$ cat src/rtl/cache_mem_arbiter.sv
// Single-port RAM arbiter between icache and dcache with data priority.
// Optional anti-starvation streak counter is enabled by defining CACHE_ARB_FAIR_EN.
module cache_mem_arbiter #(
    parameter int unsigned STARVE_LIMIT = 4
) (
    input  logic        CLK,
    input  logic        nRST,
    input  logic        iREN,
    input  logic [31:0] iaddr,
    output logic        iwait,
    output logic [31:0] iload,
    input  logic        dREN,
    input  logic        dWEN,
    input  logic [31:0] daddr,
    input  logic [31:0] dstore,
    output logic        dwait,
    output logic [31:0] dload,
    output logic        ramREN,
    output logic        ramWEN,
    output logic [31:0] ramaddr,
    output logic [31:0] ramstore,
    input  logic [31:0] ramload,
    input  logic [1:0]  ramstate,
    output logic        arb_err
);

    typedef enum logic [1:0] {
        IDLE = 2'b00,
        DGNT = 2'b01,
        IGNT = 2'b10
    } state_t;

    localparam logic [1:0] RAM_ACCESS = 2'b10;
    localparam logic [1:0] RAM_ERROR  = 2'b11;

    if (STARVE_LIMIT < 1 || STARVE_LIMIT > 15) begin : g_bad_limit
        $error("cache_mem_arbiter: STARVE_LIMIT must be within 1..15");
    end

    state_t state_q, state_d;
    logic   arb_err_q, arb_err_d;
    logic   d_req;
    logic   ram_done;
    logic   ram_err;

    assign d_req    = dREN | dWEN;
    assign ram_done = (ramstate == RAM_ACCESS) || (ramstate == RAM_ERROR);
    assign ram_err  = (ramstate == RAM_ERROR);
    assign arb_err  = arb_err_q;

`ifdef CACHE_ARB_FAIR_EN
    localparam logic [3:0] LIMIT = 4'(STARVE_LIMIT);

    logic [3:0] streak_q, streak_d;

    // Counts data grants that bypassed a pending instruction request.
    always_comb begin
        streak_d = streak_q;
        if (state_q == IDLE) begin
            if (!iREN || state_d == IGNT) begin
                streak_d = '0;
            end else if (state_d == DGNT && streak_q != LIMIT) begin
                streak_d = streak_q + 4'd1;
            end
        end
    end

    always_ff @(posedge CLK or negedge nRST) begin
        if (!nRST) begin
            streak_q <= '0;
        end else begin
            streak_q <= streak_d;
        end
    end
`endif

    always_comb begin
        state_d   = state_q;
        arb_err_d = arb_err_q;
        iwait     = 1'b1;
        dwait     = 1'b1;
        iload     = '0;
        dload     = '0;
        ramREN    = 1'b0;
        ramWEN    = 1'b0;
        ramaddr   = '0;
        ramstore  = '0;
        unique case (state_q)
            IDLE: begin
`ifdef CACHE_ARB_FAIR_EN
                if (iREN && streak_q == LIMIT) begin
                    state_d = IGNT;
                end else
`endif
                if (d_req) begin
                    state_d = DGNT;
                end else if (iREN) begin
                    state_d = IGNT;
                end
            end
            DGNT: begin
                dload = ramload;
                if (!d_req) begin
                    state_d = IDLE;
                end else begin
                    ramaddr = daddr;
                    if (dWEN) begin
                        ramWEN   = 1'b1;
                        ramstore = dstore;
                    end else begin
                        ramREN = 1'b1;
                    end
                    if (ram_done) begin
                        dwait     = 1'b0;
                        state_d   = IDLE;
                        arb_err_d = arb_err_q | ram_err;
                    end
                end
            end
            IGNT: begin
                iload = ramload;
                if (!iREN) begin
                    state_d = IDLE;
                end else begin
                    ramREN  = 1'b1;
                    ramaddr = iaddr;
                    if (ram_done) begin
                        iwait     = 1'b0;
                        state_d   = IDLE;
                        arb_err_d = arb_err_q | ram_err;
                    end
                end
            end
            default: state_d = IDLE;
        endcase
    end

    always_ff @(posedge CLK or negedge nRST) begin
        if (!nRST) begin
            state_q   <= IDLE;
            arb_err_q <= 1'b0;
        end else begin
            state_q   <= state_d;
            arb_err_q <= arb_err_d;
        end
    end

endmodule

$ cat config.mk
export PLATFORM = asap7
export DESIGN_NAME = cache_mem_arbiter
export DESIGN_NICKNAME = d
export VERILOG_FILES = /design/src/rtl/cache_mem_arbiter.sv
export SDC_FILE = /design/constraint.sdc
export NUM_CORES = 1
export LEC_CHECK = 0
export BUFFER_PORTS_ARGS = -buffer_cell BUFx3_ASAP7_75t_R
export CAP_MARGIN = 20
export CORE_MARGIN = 2.5
export CORE_UTILIZATION = 25
export CORNER = BC
export CTS_CLUSTER_DIAMETER = 30
export DETAILED_ROUTE_END_ITERATION = 8
export PLACE_DENSITY = 0.87
export SKIP_CTS_REPAIR_TIMING = 1
export SYNTH_ARGS = -nofsm -noshare
export SYNTH_HDL_FRONTEND = slang
export SYNTH_SLANG_ARGS = --single-unit
$ cat constraint.sdc
# times in ps, capacitances in fF
create_clock -name CLK -period 270 [get_ports CLK]
set_input_delay 13.5 -clock CLK [delete_from_list [all_inputs] [get_ports CLK]]
set_output_delay 13.5 -clock CLK [all_outputs]
set_load 2 [all_outputs]
==> results.yml, run 1 <==
outcome:
  outcome: "completed"
logic_synthesis:
  yosysMostFrequentCell: "AND3x1"
  synth_commonest_cells: "AND3x1, AND2x2, AO32x1, BUFx2, BUFx3"
  yosysTopAreaCell: "AND3x1"
  synth_seq_cells: 3
  ys_seq_area_share_pct: 6.511
  synthTopCellsByArea: "AND3x1, AO32x1, AND2x2"
  synth-async-reset-ratio_pct: 100.0
  yosysTopAreaCellShare_pct: 32.55
  synth_area_um2: 17.47
  ys_types: 18
  synthesis.instances: 178
  syn_area_per_cell_um2: 0.09813
  yosys_warnings: 1
  synth_ff_type: "DFFASRHQNx1"
critical_path:
  cp_top_family: "flip-flops"
  timing.rr.start: "state_q[0]$_DFFE_PN0P_"
  crit_slowest_cell: "DFFASRHQNx1"
  end_kind: "output port"
  reg2reg_to: "arb_err$_DFFE_PN0P_"
  path_cells: "AND2x2 > AO32x1 > BUFx3"
  crit_buf_inv: 1
  r2r_cells: 4
  worst_path_largest_cell_delay_ps: 59
  cp_max_fo: 33
  cp.required_ps: 257
  reg2reg_slack_ps: 110
  worstSetupPathType: "reg -> out"
  crit_arrival_ps: 192
  start_kind: "flip-flop"
route:
  wl_um: 1406
  ant_nets: 0
  firstDrtPassIters: 4
  drc_errors: 0
  via_per_inst: 6.173
  routedWlPerCell_um: 2.864
  vias: 3031
  dr.first_iter.drc_count: 190
floorplan:
  die_h_um: 13.36
  ios: 268
  fp.dieW_um: 13.36
  start_util_pct: 25.93
  core-area_um2: 67.36
  row_count: 30
  die_area_um2: 178.4
timing:
  whs_ps: 3.357
  max_slew.worst_pin.slew_ps: 79.99
  finalSetupViolCount: 0
  layout_setup_ws_ps: 64.85
  final-hold-violation-count: 0
  fmax_ghz: 4.874
  tns_ps: 0
  period_share_pct: 75.98
  maxSlewHeadroom_pct: 75.00
  finalCriticalPeriod_ps: 205.2
  slew_violations: 0
  fin_worst_skew_ps: 0.6114
  rsz0062_at_grt: "no"
global_routing:
  grt_util_m3_pct: 12.56
  grt_overflow_total: 0
  grtUsagem4_pct: 12.34
  grt-busiest-layer: "M3"
  grt_pass1_vias: 3046
  grt_pass1_wl_um: 1926
  track_usage_pct: 8.845
  grt_max_degree: 37
  use_m2_pct: 12.48
placement:
  gp_congestion: 0.5974
  dp.cells: 485
  numPortBuffers: 267
  dp_slack_ps: 95.65
  place_area_um2: 40.75
  hpwl_um: 1252
cts:
  clk_latency_ps: 25
  htreeDepth: 1
  cts_root_buffer: "BUFx2"
  cts_buffer_depth: 2
  clk_pin_slew_ps: 7
  cts_made_buffers: 3
  clock_sinks: 3
  cts_tree: "done"
cells_and_area:
  n_antenna_cell: 0
  final_cells: 491
  nets: 567
  synthToLayoutAreaGrowth_pct: 135.8
  fin_area_um2: 41.19
  layout-drive-gt1-share_pct: 73.78
flow_run:
  cap_violations: 0
power:
  ir_drop_mv: 1.551
  power_density_nw_per_um2: 7126
  total_leakage_power_uw: 0.03082
worst_hold_path:
  hp-class: "in -> async"
## worst max-delay path by stage
stage / cells past startpoint / startpoint / endpoint
floorplan: 4 / state_q[1]$_DFFE_PN0P_ / ramaddr[21]
global placement: 3 / state_q[0]$_DFFE_PN0P_ / ramaddr[5]
detailed placement: 3 / state_q[0]$_DFFE_PN0P_ / ramaddr[13]
CTS: 3 / state_q[0]$_DFFE_PN0P_ / ramaddr[13]
global route: 3 / state_q[0]$_DFFE_PN0P_ / ramaddr[3]
finish: 3 / state_q[0]$_DFFE_PN0P_ / ramaddr[10]
## cell type report
type,count,area [um^2]
Sequential cell,3,1.137
Clock buffer,4,0.2916
Inverter,6,0.3353
Tie cell,3,0.1312
Fill cell,394,26.17
Timing Repair Buffer,273,23.85
Multi-Input combinational cell,142,13.69
Tap cell,60,1.750
## through the flow
stage | utilization (%) | total power, uW
2_1_floorplan | - | 132.8
3_3_place_gp | 60.50 | 264.9
3_5_place_dp | 60.50 | 266.7
4_1_cts | 60.93 | 295.7
5_1_grt | 61.15 | 305.8
6_report | 61.15 | 293.5
## kinds of logic (layout without fill, tap and decap cells)
logic type      after synthesis  after routing  share of synthesized area, %
compound gates               37             37                         24.37
buf+inv                      32            283                         14.86
flops                         3              3                         6.511
other cells                   1              3                        0.2504
simple gates                105            105                         54.01
## layout by cell type (no fill, tap or decap)
| master | instances |
|---|---|
| TIEHIx1 | 3 |
| AO21x1 | 2 |
| OR4x1 | 1 |
| OA211x2 | 1 |
| INVx2 | 1 |
| BUFx3 | 271 |
| AND2x2 | 34 |
| NAND2x1 | 1 |
| BUFx2 | 6 |
| INVx1 | 4 |
| AND3x1 | 65 |
| DFFASRHQNx1 | 3 |
| INVx5 | 1 |
| AO32x1 | 33 |
| OAI21x1 | 1 |
| OR2x2 | 2 |
| AND3x4 | 2 |
## worst min-delay path, delay by kind of cell
kind	cells	cell delay, ps
buffers and inverters	3	35
## per-layer routing
metal	vias up	wire length (um)
M5	0	220
M6	0	0
M7	-	0
M4	126	373
M1	1176	-
M2	1375	350
M3	354	462
## flip-flops by register name (all words and copies together) (netlist names)
| signal | flops |
|---|---|
| arb_err | 1 |
| state_q | 2 |
## power by group
group | internal [uW] | total (uW) | switching [uW] | leakage (uW)
logic | 145 | 249 | 104 | 0.0303
registers | 14.2 | 16.4 | 2.17 | 0.000352
clock network | 19.3 | 28.5 | 9.20 | 0.000174
Note: power is estimated with default switching activity, not from simulation.
==> inputs of run 2 (changes only) <==
- ABC_AREA: default -> 1
- PLACE_DENSITY: 0.87 -> 0.78
- clock period: 270 -> 174 ps (I/O delays scaled with it)
==> run 2 against run 1 <==
The flow now finishes with violations (negative setup slack). Critical path depth up 2. Combinational power is 88% higher. Area after synthesis increased by 45%. Sequential power grew 48%. Critical path type unchanged.
==> results.yml, run 2 <==
cts:
  htreeDepth: 1
  clk_pin_slew_ps: 8
  cts_root_buffer: "BUFx2"
  cts_tree: "done"
  clock_sinks: 3
  clk_latency_ps: 26
  cts_buffer_depth: 2
  cts_made_buffers: 3
logic_synthesis:
  yosys_warnings: 1
  syn_area_per_cell_um2: 0.09965
  yosysTopAreaCellShare_pct: 33.18
  synth-async-reset-ratio_pct: 100.0
  synth_commonest_cells: "AND3x1, INVx1, OAI21x1, NAND3x1, BUFx2"
  yosysTopAreaCell: "AND3x1"
  ys_types: 20
  synthTopCellsByArea: "AND3x1, NAND3x1, OAI21x1"
  ys_seq_area_share_pct: 4.493
  synthesis.instances: 254
  synth_seq_cells: 3
  yosysMostFrequentCell: "AND3x1"
  synth_ff_type: "DFFASRHQNx1"
  synth_area_um2: 25.31
cells_and_area:
  largest_reg_flops: 2
  fillers: 541
  multiInputGateArea_um2: 19.42
  final_common_cell: "BUFx3"
  layout_common_cells: "BUFx3, AND3x1, INVx1"
  regArea_um2: 1.137
  nets: 658
  layout-drive-gt1-share_pct: 58.24
  n_antenna_cell: 0
  synthToLayoutAreaGrowth_pct: 104.6
  regMostFlops: "state_q"
  final_cells: 594
critical_path:
  end_kind: "output port"
  crit_slowest_cell: "DFFASRHQNx1"
  path_cells: "BUFx3 > NOR2x2 > BUFx10 > AND3x1 > BUFx3"
  cp_max_fo: 34
  worstSetupPathType: "reg -> out"
  start_kind: "flip-flop"
  reg2reg_slack_ps: 32
  crit_top_cell: "BUFx3"
  cp.required_ps: 165
  worst_path_largest_cell_delay_ps: 52
  crit_arrival_ps: 182
route:
  wl_um: 1536
  drt-m2-wl_um: 381
  firstDrtPassIters: 4
  wl_m4_um: 308
  ant_nets: 0
  via_per_inst: 6.029
  vias: 3581
  drc_errors: 0
  dr.first_iter.drc_count: 90
  wl_m3_um: 538
  routedWlPerCell_um: 2.586
timing:
  tns_ps: -819.3
  layout_setup_ws_ps: -16.21
  final-hold-violation-count: 0
  period_share_pct: 109.3
  finalCriticalPeriod_ps: 190.2
  fmax_ghz: 5.257
  slew_violations: 0
  rsz0062_at_grt: "yes"
  max_slew.worst_pin.slew_ps: 69.46
  finalSetupViolCount: 98
  maxSlewHeadroom_pct: 78.30
  fin_worst_skew_ps: 0.7200
power:
  total_leakage_power_uw: 0.03777
  total_power_uw: 537.5
  ir_drop_mv: 3.096
  power_density_nw_per_um2: 10380
flow_run:
  cap_violations: 0
placement:
  dp_slack_ps: 10.67
  gp_congestion: 0.5686
  numPortBuffers: 267
  dp.cells: 578
  hpwl_um: 1367
floorplan:
  die_area_um2: 226.8
  start_util_pct: 26.07
  core-area_um2: 97.10
  die_h_um: 15.06
  ios: 268
  fp.dieW_um: 15.06
  row_count: 36
worst_hold_path:
  hp-class: "in -> reg"
global_routing:
  track_usage_pct: 7.578
  grt_max_degree: 36
  grt_pass1_vias: 3534
  grt_overflow_total: 0
  grt_pass1_wl_um: 2122
outcome:
  outcome: "complete, but fails checks"
  violations: "negative setup slack"
run 2: cell types whose count changed after synthesis, moves of 3 or more:
cell and delta:
AND2x2 -33, AND3x1 +31, AO32x1 -33, BUFx2 +3, BUFx6f +4, INVx1 +34
NAND2x1 +4, NAND3x1 +33, OAI21x1 +34
run 2: logic make-up (layout without fill, tap and decap cells):
family / count (synthesis) / after routing / share of synthesized area [%]
other: 1 / 3 / 0.1728
and+or+nand+nor: 141 / 141 / 58.99
AOI/OAI and AO/OA: 38 / 38 / 17.74
DFF: 3 / 3 / 4.493
buffers and inverters: 71 / 337 / 18.61
run 2: report_power, final:
part           internal, uW  switching (uW)
Sequential             21.7            2.51
Combinational           253             215
Clock                  30.0            15.5
Total                   305             232
run 2: layout make-up:
type | instances | area share [%]
repair buffers | 293 | 51.91
multi-input cells | 179 | 37.50
well taps | 72 | 4.054
inverters | 40 | 3.519
flip-flops and latches | 3 | 2.196
clock buffers | 4 | 0.5631
tie cells | 3 | 0.2534
run 2: worst paths after layout:
| kind | depth (start not counted) | start | endpoint |
|---|---|---|---|
| hold reg to reg | 1 | arb_err$_DFFE_PN0P_ | arb_err$_DFFE_PN0P_ |
| min in group asynchronous | 4 | nRST | arb_err$_DFFE_PN0P_ |
| hold / removal | 3 | dREN | state_q[0]$_DFFE_PN0P_ |
| max in group asynchronous | 4 | nRST | state_q[0]$_DFFE_PN0P_ |
| setup reg to reg | 5 | state_q[0]$_DFFE_PN0P_ | arb_err$_DFFE_PN0P_ |
| setup / recovery | 5 | state_q[0]$_DFFE_PN0P_ | ramstore[18] |
run 2: stage by stage:
stage / utilization [%] / area (um^2) / hold WS [ps]
floorplan: - / 25.40 / -8.204
detailed placement: 51.08 / 49.60 / 2.196
CTS: 51.38 / 49.89 / -25.90
global route: 53.33 / 51.79 / 1.017
finish: 53.33 / 51.79 / 0.8198
global placement: 51.08 / 49.60 / 2.093
run 2: critical path, delay by kind of cell, from the launching register on:
kind	cells	cell delay, ps
simple gates	2	34
flops	1	52
buf+inv	3	57
run 2: metal layers:
layer	track usage, %	part of all wire, %	vias up
M1	-	-	1392
M2	10.27	25	1666
M3	11.41	35	360
M4	8.113	20	159
M5	9.049	20	2
M6	0	0	2
M7	0	0	-
==> inputs of run 3 (changes only) <==
- CORE_UTILIZATION: 25 -> 31
- PLACE_DENSITY: 0.78 -> 0.91
==> run 3 against run 2 <==
The flow still finishes with violations (negative setup slack). Sequential power hardly changed. Global-route usage is 1.3 points higher. Routed wire length is 0.33% higher. Power is 2.4% lower.
==> results.yml, run 3 (same netlist as run 2, synthesis figures left out) <==
power:
  total_leakage_power_uw: 0.03672
  power_density_nw_per_um2: 10330
  ir_drop_mv: 2.457
placement:
  numPortBuffers: 267
  gp_congestion: 0.5792
  hpwl_um: 1406
  dp_slack_ps: 17.15
  place_area_um2: 49.78
timing:
  tns_ps: -401.4
  slew_violations: 0
  layout_setup_ws_ps: -8.258
  period_share_pct: 104.7
  maxSlewHeadroom_pct: 79.81
  fin_worst_skew_ps: 0.5493
  max_slew.worst_pin.slew_ps: 64.62
  rsz0062_at_grt: "yes"
  whs_ps: 1.527
  fmax_ghz: 5.487
  finalSetupViolCount: 92
  final-hold-violation-count: 0
  finalCriticalPeriod_ps: 182.3
route:
  wl_um: 1541
  drc_errors: 0
  via_per_inst: 6.094
  wl_m4_um: 323
  wl_m3_um: 575
  routedWlPerCell_um: 2.639
  dr.first_iter.drc_count: 43
  firstDrtPassIters: 3
  drt-m2-wl_um: 355
  vias: 3559
  ant_nets: 0
cts:
  cts_made_buffers: 3
  clock_sinks: 3
  cts_buffer_depth: 2
  htreeDepth: 1
  cts_tree: "done"
  clk_pin_slew_ps: 7
  cts_root_buffer: "BUFx2"
  clk_latency_ps: 25
outcome:
  violations: "negative setup slack"
  outcome: "complete, but fails checks"
floorplan:
  start_util_pct: 32.68
  die_h_um: 14.04
  fp.dieW_um: 14.04
  die_area_um2: 197.0
  core-area_um2: 77.45
  ios: 268
  row_count: 32
critical_path:
  reg2reg_to: "arb_err$_DFFE_PN0P_"
  worstSetupPathType: "reg -> out"
  r2r_cells: 4
  cp_max_fo: 35
  timing.rr.start: "state_q[1]$_DFFE_PN0P_"
  end_kind: "output port"
  cp.required_ps: 165
  start_kind: "flip-flop"
  crit_arrival_ps: 174
  reg2reg_slack_ps: 21
worst_hold_path:
  hold_end: "state_q[0]$_DFFE_PN0P_"
  hold_path_depth: 3
  min_from: "dREN"
  hp-class: "in -> reg"
global_routing:
  grt_pass1_wl_um: 2144
  track_usage_pct: 8.876
  grt_max_degree: 36
  grt_pass1_vias: 3605
  grt_overflow_total: 0
flow_run:
  cap_violations: 0
cells_and_area:
  final_core_util_pct: 65.57
  synthToLayoutAreaGrowth_pct: 100.6
  largest_reg_flops: 2
  fin_area_um2: 50.78
  nets: 656
  fillers: 432
  final_common_cell: "BUFx3"
  regMostFlops: "state_q"
  layout-drive-gt1-share_pct: 58.08
  layout_common_cells: "BUFx3, AND3x1, INVx1"
  n_antenna_cell: 0
==> run 3: cell types whose count changed in the layout (fill, tap and decap cells not counted), sizes merged <==
cell	delta
BUF	-2
==> run 3: worst max path at each step <==
stage,end,slack [ps],startpoint,depth (start not counted)
after floorplan,ramaddr[0],26,state_q[1]$_DFFE_PN0P_,6
after global placement,ramstore[18],18,state_q[0]$_DFFE_PN0P_,5
after detailed placement,ramstore[0],17,state_q[0]$_DFFE_PN0P_,5
after CTS,ramstore[6],-11,state_q[0]$_DFFE_PN0P_,5
after global routing,ramaddr[26],-14,state_q[0]$_DFFE_PN0P_,6
final,iwait,-8,state_q[1]$_DFFE_PN0P_,3
==> run 3: metal layers <==
| layer | track usage [%] | up-vias |
|---|---|---|
| M7 | 0 | - |
| M6 | 0 | 0 |
| M5 | 9.563 | 2 |
| M4 | 9.349 | 155 |
| M3 | 14.33 | 349 |
| M2 | 11.90 | 1665 |
| M1 | - | 1388 |
==> run 3: per-stage QoR <==
step / total power [uW] / std cells
after floorplan: 244.2 / 256
after global placement: 473.4 / 576
after detailed placement: 478.0 / 576
after CTS: 522.3 / 580
after global routing: 546.9 / 584
final: 524.8 / 584
==> run 3: worst max-delay path, cell delays in order, from the launching register on <==
cell         delay, ps
DFFASRHQNx1         54
BUFx4               44
OR4x1               31
BUFx3               15
==> run 3: cell type report <==
| type | instances | area [um^2] | area share, % |
|---|---|---|---|
| sequential | 3 | 1.137 | 2.239 |
| tie | 3 | 0.1312 | 0.2584 |
| tap | 64 | 1.866 | 3.675 |
| inverter | 40 | 1.823 | 3.589 |
| multi-input combinational | 179 | 19.42 | 38.24 |
| clock buffer | 4 | 0.2916 | 0.5742 |
| timing repair buffer | 291 | 26.11 | 51.42 |
==> run 3: power by group <==
| part | leakage (uW) | internal, uW | switching (uW) |
|---|---|---|---|
| clock network | 0.000174 | 29.9 | 13.2 |
| logic | 0.0362 | 244 | 214 |
| registers | 0.000352 | 21.8 | 2.26 |
| total | 0.0367 | 296 | 229 |
